--- config.mk ---
export PLATFORM = asap7
export DESIGN_NAME = linear_params_loader
export DESIGN_NICKNAME = d
export VERILOG_FILES = /design/src/rtl/linear_params_loader_pkg.sv /design/src/rtl/linear_params_loader_param_beat_unpacker.sv /design/src/rtl/linear_params_loader.sv
export SDC_FILE = /design/constraint.sdc
export NUM_CORES = 1
export LEC_CHECK = 0
export BUFFER_PORTS_ARGS = -buffer_cell BUFx2_ASAP7_75t_R
export CELL_PAD_IN_SITES_DETAIL_PLACEMENT = 2
export CELL_PAD_IN_SITES_GLOBAL_PLACEMENT = 2
export CORE_MARGIN = 1.5
export CORE_UTILIZATION = 35
export CORNER = TC
export DETAILED_ROUTE_END_ITERATION = 8
export PLACE_DENSITY_LB_ADDON = 0.25
export REMOVE_ABC_BUFFERS = 1
export SLEW_MARGIN = 30
export SYNTH_ARGS = -nofsm -noshare
export SYNTH_HDL_FRONTEND = slang
export SYNTH_SLANG_ARGS = --single-unit
--- constraint.sdc ---
# times in ps, capacitances in fF
create_clock -name clk -period 430 [get_ports clk]
set_clock_uncertainty 15 [all_clocks]
set_input_delay 21.5 -clock clk [delete_from_list [all_inputs] [get_ports clk]]
set_output_delay 21.5 -clock clk [all_outputs]
set_load 2 [all_outputs]
--- src/rtl/linear_params_loader_pkg.sv ---
// Shared definitions for the conv unit's linear-parameter loader.
package linear_params_loader_pkg;

   // Width of the DMA read-path AXI-Stream carrying packed parameters.
   localparam int unsigned axis_data_width = 64;

   typedef enum logic [1:0] {
      StIdle  = 2'd0,
      StLoadA = 2'd1,
      StLoadB = 2'd2,
      StDone  = 2'd3
   } load_state_e;

   // Ceiling log2: number of bits needed to index 'value' entries.
   function automatic int unsigned clogb2(input int unsigned value);
      int unsigned v;
      int unsigned r;
      v = (value > 0) ? value - 1 : 0;
      r = 0;
      while (v > 0) begin
         r = r + 1;
         v = v >> 1;
      end
      return r;
   endfunction

endpackage

--- src/rtl/linear_params_loader_param_beat_unpacker.sv ---
// One-beat holding register that hands out one parameter slot per clock.
module linear_params_loader_param_beat_unpacker
   import linear_params_loader_pkg::*;
#(
   parameter int unsigned param_width = 16
) (
   input  logic                       clk,
   input  logic                       rst_n,
   input  logic                       loading,
   input  logic                       section_end,
   input  logic                       load_end,
   input  logic [axis_data_width-1:0] s_axis_data,
   input  logic                       s_axis_last,
   input  logic                       s_axis_valid,
   output logic                       s_axis_ready,
   output logic                       held_valid,
   output logic                       held_last,
   output logic                       beat_release,
   output logic [param_width-1:0]     slot_data
);

   localparam int unsigned slots_per_beat = axis_data_width / param_width;
   localparam int unsigned slot_width = (slots_per_beat > 1) ? clogb2(slots_per_beat) : 1;
   localparam logic [slot_width-1:0] last_slot = slot_width'(slots_per_beat - 1);

   logic [axis_data_width-1:0] data_q;
   logic                       valid_q;
   logic                       last_q;
   logic [slot_width-1:0]      slot_q;
   logic                       accept;

   // Release, ready and slot selection from the held beat.
   always_comb begin
      beat_release = valid_q && ((slot_q == last_slot) || section_end);
      // The release that ends the load must not pull in a beat of the next block.
      s_axis_ready = loading && (!valid_q || (beat_release && !load_end));
      accept       = s_axis_valid && s_axis_ready;
      held_valid   = valid_q;
      held_last    = last_q;
      slot_data    = data_q[32'(slot_q) * param_width +: param_width];
   end

   // Holding register: load on handshake, step slot per write, drop outside a load.
   always_ff @(posedge clk) begin
      if (!rst_n || !loading) begin
         valid_q <= 1'b0;
         last_q  <= 1'b0;
         slot_q  <= '0;
      end else if (accept) begin
         data_q  <= s_axis_data;
         last_q  <= s_axis_last;
         valid_q <= 1'b1;
         slot_q  <= '0;
      end else if (beat_release) begin
         valid_q <= 1'b0;
         last_q  <= 1'b0;
         slot_q  <= '0;
      end else if (valid_q) begin
         slot_q <= slot_q + slot_width'(1);
      end
   end

endmodule

--- src/rtl/linear_params_loader.sv ---
// Streams packed A/B linear parameters from AXI-Stream into the conv parameter buffer.
module linear_params_loader
   import linear_params_loader_pkg::*;
#(
   parameter int unsigned kernal_param_data_width = 16,
   parameter int unsigned max_kernal_n            = 512,
   parameter int unsigned simulation_delay        = 1
) (
   input  logic                               clk,
   input  logic                               rst_n,
   input  logic                               blk_start,
   output logic                               blk_idle,
   output logic                               blk_done,
   output logic                               blk_err,
   input  logic [15:0]                        kernal_n,
   input  logic [axis_data_width-1:0]         s_axis_data,
   input  logic                               s_axis_last,
   input  logic                               s_axis_valid,
   output logic                               s_axis_ready,
   output logic                               buffer_wen_a,
   output logic                               buffer_wen_b,
   output logic [15:0]                        buffer_waddr,
   output logic [kernal_param_data_width-1:0] buffer_din_a,
   output logic [kernal_param_data_width-1:0] buffer_din_b
);

   localparam logic [15:0] max_kn_idx = 16'(max_kernal_n - 1);

   // Registers update in zero time; simulation_delay only annotates gate-level output delay.
   if (simulation_delay > 0) begin : g_sim_delay
   end

   load_state_e state_q, state_d;
   logic [15:0] kn_q;
   logic [15:0] cnt_q;
   logic        err_q;

   logic                               wen_a_q, wen_b_q;
   logic [15:0]                        waddr_q;
   logic [kernal_param_data_width-1:0] din_a_q, din_b_q;

   logic                               loading;
   logic                               section_end;
   logic                               load_end;
   logic                               held_valid;
   logic                               held_last;
   logic                               beat_release;
   logic [kernal_param_data_width-1:0] slot_data;

   // Section/load termination conditions seen by both the FSM and the unpacker.
   always_comb begin
      loading     = (state_q == StLoadA) || (state_q == StLoadB);
      section_end = (cnt_q == kn_q);
      load_end    = beat_release && (held_last || ((state_q == StLoadB) && section_end));
   end

   linear_params_loader_param_beat_unpacker #(
      .param_width (kernal_param_data_width)
   ) u_unpacker (
      .clk          (clk),
      .rst_n        (rst_n),
      .loading      (loading),
      .section_end  (section_end),
      .load_end     (load_end),
      .s_axis_data  (s_axis_data),
      .s_axis_last  (s_axis_last),
      .s_axis_valid (s_axis_valid),
      .s_axis_ready (s_axis_ready),
      .held_valid   (held_valid),
      .held_last    (held_last),
      .beat_release (beat_release),
      .slot_data    (slot_data)
   );

   // FSM state register.
   always_ff @(posedge clk) begin
      if (!rst_n) begin
         state_q <= StIdle;
      end else begin
         state_q <= state_d;
      end
   end

   // FSM next state; a beat flagged last ends the load once its slots are written.
   always_comb begin
      state_d = state_q;
      unique case (state_q)
         StIdle:  if (blk_start) state_d = StLoadA;
         StLoadA: begin
            if (load_end) begin
               state_d = StDone;
            end else if (held_valid && section_end) begin
               state_d = StLoadB;
            end
         end
         StLoadB: if (load_end) state_d = StDone;
         StDone:  state_d = StIdle;
         default: state_d = StIdle;
      endcase
   end

   // Kernel count latch, kernel counter and sticky error flag.
   always_ff @(posedge clk) begin
      if (!rst_n) begin
         kn_q  <= '0;
         cnt_q <= '0;
         err_q <= 1'b0;
      end else if ((state_q == StIdle) && blk_start) begin
         kn_q  <= (kernal_n > max_kn_idx) ? max_kn_idx : kernal_n;
         err_q <= (kernal_n > max_kn_idx);
         cnt_q <= '0;
      end else if (state_q == StDone) begin
         err_q <= 1'b0;
      end else if (held_valid) begin
         if ((state_q == StLoadA) && section_end) begin
            cnt_q <= '0;
         end else begin
            cnt_q <= cnt_q + 16'd1;
         end
         // Error unless the last flag coincides exactly with the final B parameter.
         if (load_end && (held_last != ((state_q == StLoadB) && section_end))) begin
            err_q <= 1'b1;
         end
      end
   end

   // Registered buffer write port; din holds its value between writes.
   always_ff @(posedge clk) begin
      if (!rst_n) begin
         wen_a_q <= 1'b0;
         wen_b_q <= 1'b0;
         waddr_q <= '0;
         din_a_q <= '0;
         din_b_q <= '0;
      end else begin
         wen_a_q <= held_valid && (state_q == StLoadA);
         wen_b_q <= held_valid && (state_q == StLoadB);
         if (held_valid) begin
            waddr_q <= cnt_q;
         end
         if (held_valid && (state_q == StLoadA)) begin
            din_a_q <= slot_data;
         end
         if (held_valid && (state_q == StLoadB)) begin
            din_b_q <= slot_data;
         end
      end
   end

   // FSM outputs and write-port drive.
   always_comb begin
      blk_idle     = (state_q == StIdle);
      blk_done     = (state_q == StDone);
      blk_err      = (state_q == StDone) && err_q;
      buffer_wen_a = wen_a_q;
      buffer_wen_b = wen_b_q;
      buffer_waddr = waddr_q;
      buffer_din_a = din_a_q;
      buffer_din_b = din_b_q;
   end

endmodule

==> results.py, run 1 <==
metrics = {
    "clocking": {
        "clk_pin_slew_ps": 17,
        "tritoncts": "done",
        "cts-htree-levels": 4,
        "numCtsBuffers": 17,
        "insertion_delay_ps": 87,
        "cts_buffer_depth": 2,
        "cts_sinks": 146,
        "clock-root-buffer": "BUFx4",
    },
    "route": {
        "antenna_left": 0,
        "drt_wl_total_mm": 3.16,
        "post-route-drc-count": 0,
        "via_per_inst": 6.55,
        "drtIter0Drc": 108,
        "via_count": 8402,
        "wl_per_cell_um": 2.46,
        "dr.pass1.iters": 6,
    },
    "power": {
        "power_density_nw_per_um2": 9220,
        "ir_drop_mv": 3.26,
        "total_power_mw": 1.26,
        "p_leak_nw": 132,
    },
    "worst_setup_path": {
        "worstPathArrival_ps": 483,
        "criticalPathCategory": "flop to flop",
        "worst_setup_path_start_kind": "flop",
        "cp_max_fo": 17,
        "required_ps": 493,
        "endpoint_kind": "flop",
    },
    "yosys": {
        "synth_area_leaders": "DFFHQNx1 (44%), OA211x2 (9.2%), NAND2x1 (7.6%), OA21x2 (7.1%), OR3x1 (4.9%)",
        "synth_comb_area_leader": "compound AO/OA/AOI/OAI gates",
        "synthSimpleGateAreaFrac_pct": 19.0,
        "synthFlopType": "DFFHQNx1",
        "ys_seq_elements": 146,
        "ys_types": 25,
        "ys_top_cells_by_count": "DFFHQNx1 (146), INVx1 (98), NAND2x1 (84)",
        "async_flop_share_pct": 0,
        "yosys_warnings": 1,
        "yosysMostFrequentCell": "DFFHQNx1",
        "yosysTopAreaCell": "DFFHQNx1",
        "netlist_instances": 750,
        "post_synth_instance_area_um2": 96.8,
        "synth_compound_area_share_pct": 24.6,
        "synth.avg_cell_area_um2": 0.129,
        "synthXorXnorAreaFrac_pct": 3.15,
        "synth-adder-area-share_pct": 0,
        "synth_top_area_share_pct": 44.0,
        "yosysSeqAreaShare_pct": 44.0,
    },
    "worst_hold_path": {
        "hp-class": "input pin to flop",
    },
    "timing": {
        "rsz0062_at_grt": "true",
        "slew_viol_final": 0,
        "slew_headroom_pct": 61.3,
        "fin_ws_ps": 10.2,
        "worst_hold_slack_ps": 1.87,
        "final-setup-viol-count": 0,
        "period_minus_slack_ps": 420,
        "fmax_ghz": 2.38,
        "fin_crit_sh_pct": 97.6,
        "worst_slew_pin_slew_ps": 124,
        "hold_viol_final": 0,
    },
    "finish": {
        "layout.nets": 1232,
        "diodes": 0,
        "num-fill-cells": 1884,
        "drive_above_1_share_pct": 56.0,
        "area_growth_pct": 40.9,
    },
    "placed_design": {
        "hpwl_mm": 1.78,
        "gp_congestion": 0.523,
        "pre_cts_slack_ps": 37.7,
        "port_buffers": 138,
    },
    "grt": {
        "grt_max_degree": 38,
        "grt_usage_pct": 9.11,
        "grt_pass1_vias": 8557,
        "grt_overflow": 0,
        "grt_pass1_wl_mm": 4.47,
    },
    "floorplanning": {
        "die_w_um": 19.6,
        "fp.dieArea_um2": 385,
        "io_pins": 139,
        "core_area_um2": 273,
        "num_rows": 61,
        "die_h_um": 19.6,
        "start_util_pct": 35.4,
    },
    "run": {
        "maxCapViolations": 0,
    },
    "run_status": {
        "status": "complete, no violations",
    },
}
-- cell usage in the layout (no fill, tap or decap), drive strengths merged, types with 12 or more instances in the layout --
master	netlist	routed
AND3	12	12
AO21	38	38
BUF	57	461
DFFHQN	146	146
INV	99	103
NAND2	84	84
NOR2	26	26
OA21	67	67
OA211	76	76
OAI21	37	37
OR3	54	54
XOR2	12	12
-- critical path: stages, from the launching register on --
cell	delay (ps)
DFFHQNx1	64
XOR2x2	33
OR4x1	36
OR5x1	53
AO32x2	46
BUFx3	23
BUFx3	20
BUFx4f	30
OR3x1	40
AO32x1	32
BUFx2	19
-- cells by family after synthesis --
kind of cell	after synthesis
buffers and inverters	156
XOR/XNOR	19
AND/OR/NAND/NOR	207
AO/OA/AOI/OAI	222
flip-flops	146
-- area by class of cell --
cell class | count | area [um2] | area share [%]
clock buffer | 26 | 6.62 | 4.85
timing repair buffer | 435 | 32.8 | 24.1
clock inverter | 6 | 1.05 | 0.770
multi-input combinational | 448 | 45.4 | 33.3
sequential | 146 | 42.6 | 31.2
inverter | 99 | 4.34 | 3.19
tap | 122 | 3.56 | 2.61
-- per-layer routing --
metal | wire length (um) | global-route usage (%) | vias up | part of all wire [%]
M1 | - | - | 3300 | -
M5 | 100 | 2.49 | 0 | 3.2
M2 | 1110 | 17.5 | 4642 | 35
M6 | 0 | 0 | 0 | 0
M4 | 221 | 2.72 | 89 | 7.0
M3 | 1730 | 21.1 | 371 | 55
M7 | 0 | 0 | - | 0
-- final timing paths --
| check | from | end | slack (ps) | cells after the start |
|---|---|---|---|---|
| min reg2reg | u_unpacker.data_q[27]$_DFFE_PP_ | u_unpacker.data_q[27]$_DFFE_PP_ | 52 | 2 |
| min | s_axis_data[13] | u_unpacker.data_q[13]$_DFFE_PP_ | 2 | 5 |
| max reg2reg | kn_q[0]$_SDFFE_PN0P_ | u_unpacker.held_last$_SDFFE_PP0P_ | 10 | 10 |
| max | kn_q[0]$_SDFFE_PN0P_ | u_unpacker.held_last$_SDFFE_PP0P_ | 10 | 10 |
-- metrics by stage --
| step | setup TNS (ps) | util, % | cell area (um2) | std cells |
|---|---|---|---|---|
| 4_1_cts | 0 | 48.1 | 131 | 1219 |
| 3_5_place_dp | 0 | 39.4 | 108 | 973 |
| 3_3_place_gp | 0 | 39.4 | 108 | 973 |
| 2_1_floorplan | -25667 | - | 92.2 | 693 |
| 6_report | 0 | 49.9 | 136 | 1282 |
| 5_1_grt | 0 | 49.9 | 136 | 1282 |
-- sequential cells by signal, indices dropped and copies added (netlist names), 2 cells and up --
signal	cells
u_unpacker.slot_q	2
buffer_waddr	16
state_q	2
cnt_q	16
kn_q	9
buffer_din_a	16
buffer_din_b	16
u_unpacker.data_q	64
-- report_power, final --
group	internal, mW	switching [mW]
Sequential	0.480	0.0333
Clock	0.340	0.182
Combinational	0.129	0.0924
Total	0.949	0.308
-- what timing repair did --
item / CTS / global route
endpoints found under the hold margin: 83 / 28
setup buffers: 9 / 8
resized for setup: 5 / 6
setup endpoints to repair: 1 / 34
hold buffers: 204 / 55
gates cloned: 1 / 0
pin swaps: 2 / 0
Note: power is estimated with default switching activity, not from simulation.
==> inputs of run 2 (changes only) <==
CTS_BUF_LIST = BUFx2_ASAP7_75t_R   (was not set)
==> run 2 against run 1 <==
  * Register-to-register slack lost 3 ps
  * Largest cell class unchanged
  * Worst hold slack gained 3.1 ps
  * Utilization shrank 0.18 points
  * Clock-buffer cell count shrank 8
  * First-iteration DRC count grew 20%
  * Critical endpoint is now s_axis_ready
  * Sequential cell count is the same
  * Worst setup slack lost 3.9 ps
  * Sequential power shrank 0.8%
  * Largest power group is now registers
  * Via count grew 5.8%
  * Total power shrank 22%
  * Sequential share of layout area grew 0.11 points
==> results.py, run 2 (same netlist as run 1, synthesis figures left out) <==
metrics = {
    "finish": {
        "num-fill-cells": 1912,
        "area_growth_pct": 40.4,
        "top_register": "u_unpacker.data_q",
        "final_cell_mix": "BUFx2 (472), DFFHQNx1 (145), INVx1 (98)",
        "largest_reg_flops": 64,
        "diodes": 0,
        "register_area_um2": 42.6,
        "drive_above_1_share_pct": 58.1,
        "fin_cells": 1339,
        "final_cell_area_um2": 136,
        "layout.nets": 1289,
        "final_common_cell": "BUFx2",
        "multi_input_area_um2": 45.4,
        "utilization_pct": 49.8,
    },
    "placed_design": {
        "port_buffers": 138,
        "gp_congestion": 0.523,
        "placed_cell_area_um2": 108,
        "hpwl_mm": 1.78,
        "dp.cells": 973,
        "pre_cts_slack_ps": 37.7,
    },
    "power": {
        "power_density_nw_per_um2": 7210,
        "pwr-share-seq_pct": 52.0,
        "p_clk_share_pct": 23.4,
        "switching_share_pct": 31.2,
        "switching_power_mw": 0.306,
        "p_leak_nw": 128,
        "p_int_mw": 0.674,
        "ir_drop_mv": 2.59,
        "combPwrFrac_pct": 24.5,
    },
    "timing": {
        "fin_ws_ps": 6.30,
        "slew_headroom_pct": 59.7,
        "worst_slew_pin_slew_ps": 129,
        "period_minus_slack_ps": 424,
        "fin_crit_sh_pct": 98.5,
        "slew_viol_final": 0,
        "fmax_ghz": 2.36,
        "rsz0062_at_grt": "true",
        "setup_tns_ps": 0,
        "final-setup-viol-count": 0,
        "hold_viol_final": 0,
    },
    "worst_setup_path": {
        "endpoint_kind": "output port",
        "worst_setup_path_start_kind": "flop",
        "worstPathArrival_ps": 387,
        "required_ps": 394,
        "r2r_slack_ps": 7,
        "criticalPathCategory": "flop to output port",
        "cp_max_fo": 8,
    },
    "clocking": {
        "cts_sinks": 146,
        "cts_buffer_depth": 2,
        "insertion_delay_ps": 89,
        "tritoncts": "done",
        "clk_pin_slew_ps": 47,
        "numCtsBuffers": 17,
        "cts-htree-levels": 4,
        "clock-root-buffer": "BUFx2",
    },
    "route": {
        "wl_m3_mm": 1.95,
        "dr.pass1.iters": 4,
        "drt_wl_total_mm": 3.53,
        "via_count": 8889,
        "post-route-drc-count": 0,
        "wl_per_cell_um": 2.63,
        "drtIter0Drc": 130,
        "wirelength_m2_mm": 1.19,
        "via_per_inst": 6.64,
        "routed-wl-m4_um": 261,
        "antenna_left": 0,
    },
    "floorplanning": {
        "start_util_pct": 35.4,
        "fp.dieArea_um2": 385,
        "num_rows": 61,
        "core_area_um2": 273,
        "die_w_um": 19.6,
        "io_pins": 139,
        "die_h_um": 19.6,
    },
    "worst_hold_path": {
        "hp-class": "input pin to flop",
    },
    "grt": {
        "grt_pass1_wl_mm": 4.50,
        "grt_usage_pct": 9.15,
        "use_m2_pct": 17.6,
        "grt_max_degree": 38,
        "m3_usage_pct": 20.8,
        "busiest_layer": "M3",
        "use_m4_pct": 2.83,
        "grt_pass1_vias": 8570,
        "grt_overflow": 0,
    },
    "run_status": {
        "status": "complete, no violations",
    },
    "run": {
        "maxCapViolations": 0,
    },
}
## run 2: cell types whose count changed in the layout (fill, tap and decap cells not counted), moves of 2 or more
cell / change
INVx4: +7
BUFx24: -7
BUFx4f: -2
BUFx2: +75
BUFx10: -16
## run 2: layout make-up
class	instances	share of cell area, %
Multi-Input combinational cell	448	33.4
Clock buffer	18	0.966
Clock inverter	14	1.27
Sequential cell	146	31.3
Timing Repair Buffer	492	27.2
Tap cell	122	2.62
Inverter	99	3.20
## run 2: power by group through the flow
stage	Clock, mW	Combinational, mW	Sequential (mW)
floorplan	0	0.134	0.523
global placement	0	0.167	0.525
detailed placement	0	0.172	0.526
CTS	0.230	0.209	0.507
global route	0.242	0.251	0.513
finish	0.230	0.240	0.510
## run 2: what timing repair did
| action | CTS | global route |
|---|---|---|
| hold buffers | 204 | 113 |
| hold endpoints to repair | 85 | 50 |
| pin swaps | 2 | 4 |
| gates cloned | 2 | 0 |
| endpoints found under the setup margin | 1 | 35 |
| resized for setup | 5 | 4 |
| setup buffers | 9 | 6 |
## run 2: routing by layer
layer / up-vias / part of all wire [%]
M7: - / 0
M6: 0 / 0
M5: 0 / 3.3
M4: 105 / 7.4
M3: 440 / 55
M2: 4930 / 34
M1: 3414 / -
## run 2: worst paths after layout
kind | startpoint | endpoint | cells past startpoint
worst min-delay path | s_axis_data[60] | u_unpacker.data_q[60]$_DFFE_PP_ | 6
worst min register to register | u_unpacker.data_q[27]$_DFFE_PP_ | u_unpacker.data_q[27]$_DFFE_PP_ | 2
worst max register to register | kn_q[4]$_SDFFE_PN0P_ | u_unpacker.data_q[14]$_DFFE_PP_ | 10
worst max-delay path | kn_q[4]$_SDFFE_PN0P_ | s_axis_ready | 7
## run 2: metrics by stage
| stage | hold WS (ps) | power, mW |
|---|---|---|
| detailed placement | 31.1 | 0.697 |
| finish | 4.96 | 0.980 |
| global route | -1.49 | 1.00 |
| CTS | -37.4 | 0.946 |
| global placement | 31.1 | 0.692 |
| floorplan | 9.59 | 0.657 |
## run 2: critical path: stages, from the launching register on
cell and delay, ps:
DFFHQNx1 75, XOR2x2 33, OR4x1 35, OR5x1 48, AO32x2 49, BUFx16f 26, NOR2x2 11, BUFx6f 18
==> inputs of run 3 (changes only) <==
CTS_CLUSTER_SIZE = 40   (was not set)
REMOVE_ABC_BUFFERS = not set   (was 1)
==> run 3 against run 2 <==
  * Worst hold slack gained 1.7 ps
  * Cell area is essentially flat
  * Routed wire length shrank 1.6%
  * Sequential share of layout area hardly changed
  * Critical path depth increased by 3
  * Critical path type is now flop to flop
  * Critical endpoint is now u_unpacker.data_q[53]$_DFFE_PP_
  * Largest power group unchanged
==> results.py, run 3 (same netlist as run 1, synthesis figures left out) <==
metrics = {
    "run_status": {
        "status": "complete, no violations",
    },
    "worst_setup_path": {
        "worstReg2RegStart": "kn_q[0]$_SDFFE_PN0P_",
        "critPathBufInv": 4,
        "path_common_cell": "BUFx3",
        "reg2reg_to": "u_unpacker.data_q[53]$_DFFE_PP_",
        "cp_top_family": "simple AND/OR/NAND/NOR gates",
        "r2r_slack_ps": 2,
        "critPathMaxStageDelay_ps": 69,
        "endpoint_kind": "flop",
        "worstPathCellList": "XOR2x2 > OR4x1 > OR5x1 > AO32x2 > BUFx3 > BUFx3 > NOR2x1 > BUFx5 > OA21x2 > BUFx2",
        "ff2ff_path_depth": 10,
        "criticalPathCategory": "flop to flop",
        "worstPathArrival_ps": 493,
        "slowest_stage": "DFFHQNx1",
        "worst_setup_path_start_kind": "flop",
        "required_ps": 494,
        "cp_max_fo": 19,
    },
    "timing": {
        "fin_crit_sh_pct": 99.6,
        "period_minus_slack_ps": 428,
        "rsz0062_at_grt": "true",
        "worst_hold_slack_ps": 6.71,
        "setup_tns_ps": 0,
        "hold_viol_final": 0,
        "fmax_ghz": 2.33,
        "slew_viol_final": 0,
        "fin_ws_ps": 1.64,
        "worst_slew_pin_slew_ps": 151,
        "final-setup-viol-count": 0,
        "slew_headroom_pct": 52.9,
    },
    "grt": {
        "grt_usage_pct": 8.87,
        "grt_overflow": 0,
        "grt_pass1_wl_mm": 4.36,
        "grt_max_degree": 67,
        "grt_pass1_vias": 8033,
    },
    "finish": {
        "final_cell_mix": "BUFx2 (481), DFFHQNx1 (145), INVx1 (98)",
        "top_register": "u_unpacker.data_q",
        "diodes": 0,
        "area_growth_pct": 40.5,
        "layout.nets": 1295,
        "final_common_cell": "BUFx2",
        "drive_above_1_share_pct": 58.1,
        "largest_reg_flops": 64,
    },
    "power": {
        "p_leak_nw": 127,
        "ir_drop_mv": 1.89,
        "power_density_nw_per_um2": 7250,
    },
    "clocking": {
        "numCtsBuffers": 17,
        "cts_buffer_depth": 2,
        "clock-root-buffer": "BUFx2",
        "insertion_delay_ps": 91,
        "clk_pin_slew_ps": 46,
        "cts_sinks": 146,
        "cts-htree-levels": 4,
        "tritoncts": "done",
    },
    "placed_design": {
        "port_buffers": 138,
        "pre_cts_slack_ps": 19.7,
        "gp_congestion": 0.543,
        "hpwl_mm": 1.85,
    },
    "route": {
        "via_count": 8907,
        "drtIter0Drc": 156,
        "antenna_left": 0,
        "dr.pass1.iters": 3,
        "via_per_inst": 6.62,
        "wl_per_cell_um": 2.58,
        "drt_wl_total_mm": 3.47,
        "post-route-drc-count": 0,
    },
    "yosys": {
        "syn_nets": 835,
    },
    "floorplanning": {
        "core_area_um2": 273,
        "start_util_pct": 35.4,
        "die_h_um": 19.6,
        "num_rows": 61,
        "fp.dieArea_um2": 385,
        "io_pins": 139,
        "die_w_um": 19.6,
    },
    "worst_hold_path": {
        "holdCritStartpoint": "s_axis_data[0]",
        "min_path_cells": 6,
        "min_to": "u_unpacker.data_q[0]$_DFFE_PP_",
        "hp-class": "input pin to flop",
    },
    "run": {
        "maxCapViolations": 0,
    },
}
[run 3: area by class of cell]
cell class | instances | area (um2)
fillers | 1946 | 137
repair buffers | 498 | 37.1
clock buffers | 18 | 1.31
well taps | 122 | 3.56
clock inverters | 14 | 1.71
multi-input cells | 448 | 45.3
inverters | 99 | 4.34
flip-flops and latches | 146 | 42.6
[run 3: worst reg2reg max path, stage delays in order (launching register included)]
cell and delay, ps:
DFFHQNx1 69, XOR2x2 33, OR4x1 42, OR5x1 58, AO32x2 44, BUFx3 27, BUFx3 26, NOR2x1 17
BUFx5 37, OA21x2 34, BUFx2 18
[run 3: layer usage]
| metal | routed length (um) | track usage (%) | vias up |
|---|---|---|---|
| M2 | 1260 | 18.9 | 4954 |
| M1 | - | - | 3426 |
| M3 | 1870 | 19.0 | 433 |
| M6 | 0 | 0 | 0 |
| M5 | 128 | 2.21 | 0 |
| M4 | 214 | 2.87 | 94 |
| M7 | 0 | 0 | - |
[run 3: how the worst max path moves through the flow]
stage,start,endpoint,cells after the start
5_1_grt,cnt_q[5]$_SDFFE_PP0P_,u_unpacker.data_q[53]$_DFFE_PP_,10
4_1_cts,kn_q[0]$_SDFFE_PN0P_,u_unpacker.held_last$_SDFFE_PP0P_,10
3_3_place_gp,cnt_q[1]$_SDFFE_PP0P_,u_unpacker.data_q[28]$_DFFE_PP_,7
2_1_floorplan,cnt_q[3]$_SDFFE_PP0P_,u_unpacker.data_q[19]$_DFFE_PP_,9
6_report,kn_q[0]$_SDFFE_PN0P_,u_unpacker.data_q[53]$_DFFE_PP_,10
3_5_place_dp,cnt_q[1]$_SDFFE_PP0P_,u_unpacker.data_q[23]$_DFFE_PP_,7
[run 3: report_power, final]
group,internal [mW],total (mW),leakage [nW],switching (mW)
Sequential,0.475,0.513,32.7,0.0377
Combinational,0.136,0.243,91.8,0.107
Clock,0.0601,0.230,2.77,0.170
Total,0.671,0.986,127,0.314
[run 3: what timing repair did]
action	in CTS	in global routing
setup buffers	6	8
pin swaps	1	1
hold buffers	203	123
resized for setup	0	6
endpoints found under the setup margin	1	9
endpoints found under the hold margin	102	60
[run 3: through the flow]
step	instance area (um2)	instances	power (mW)	util, %
final	136	1345	0.986	49.8
after global routing	136	1345	1.01	49.8
after global placement	108	973	0.701	39.5
after CTS	126	1214	0.944	46.2
after detailed placement	108	973	0.705	39.5
after floorplan	96.8	750	0.663	-
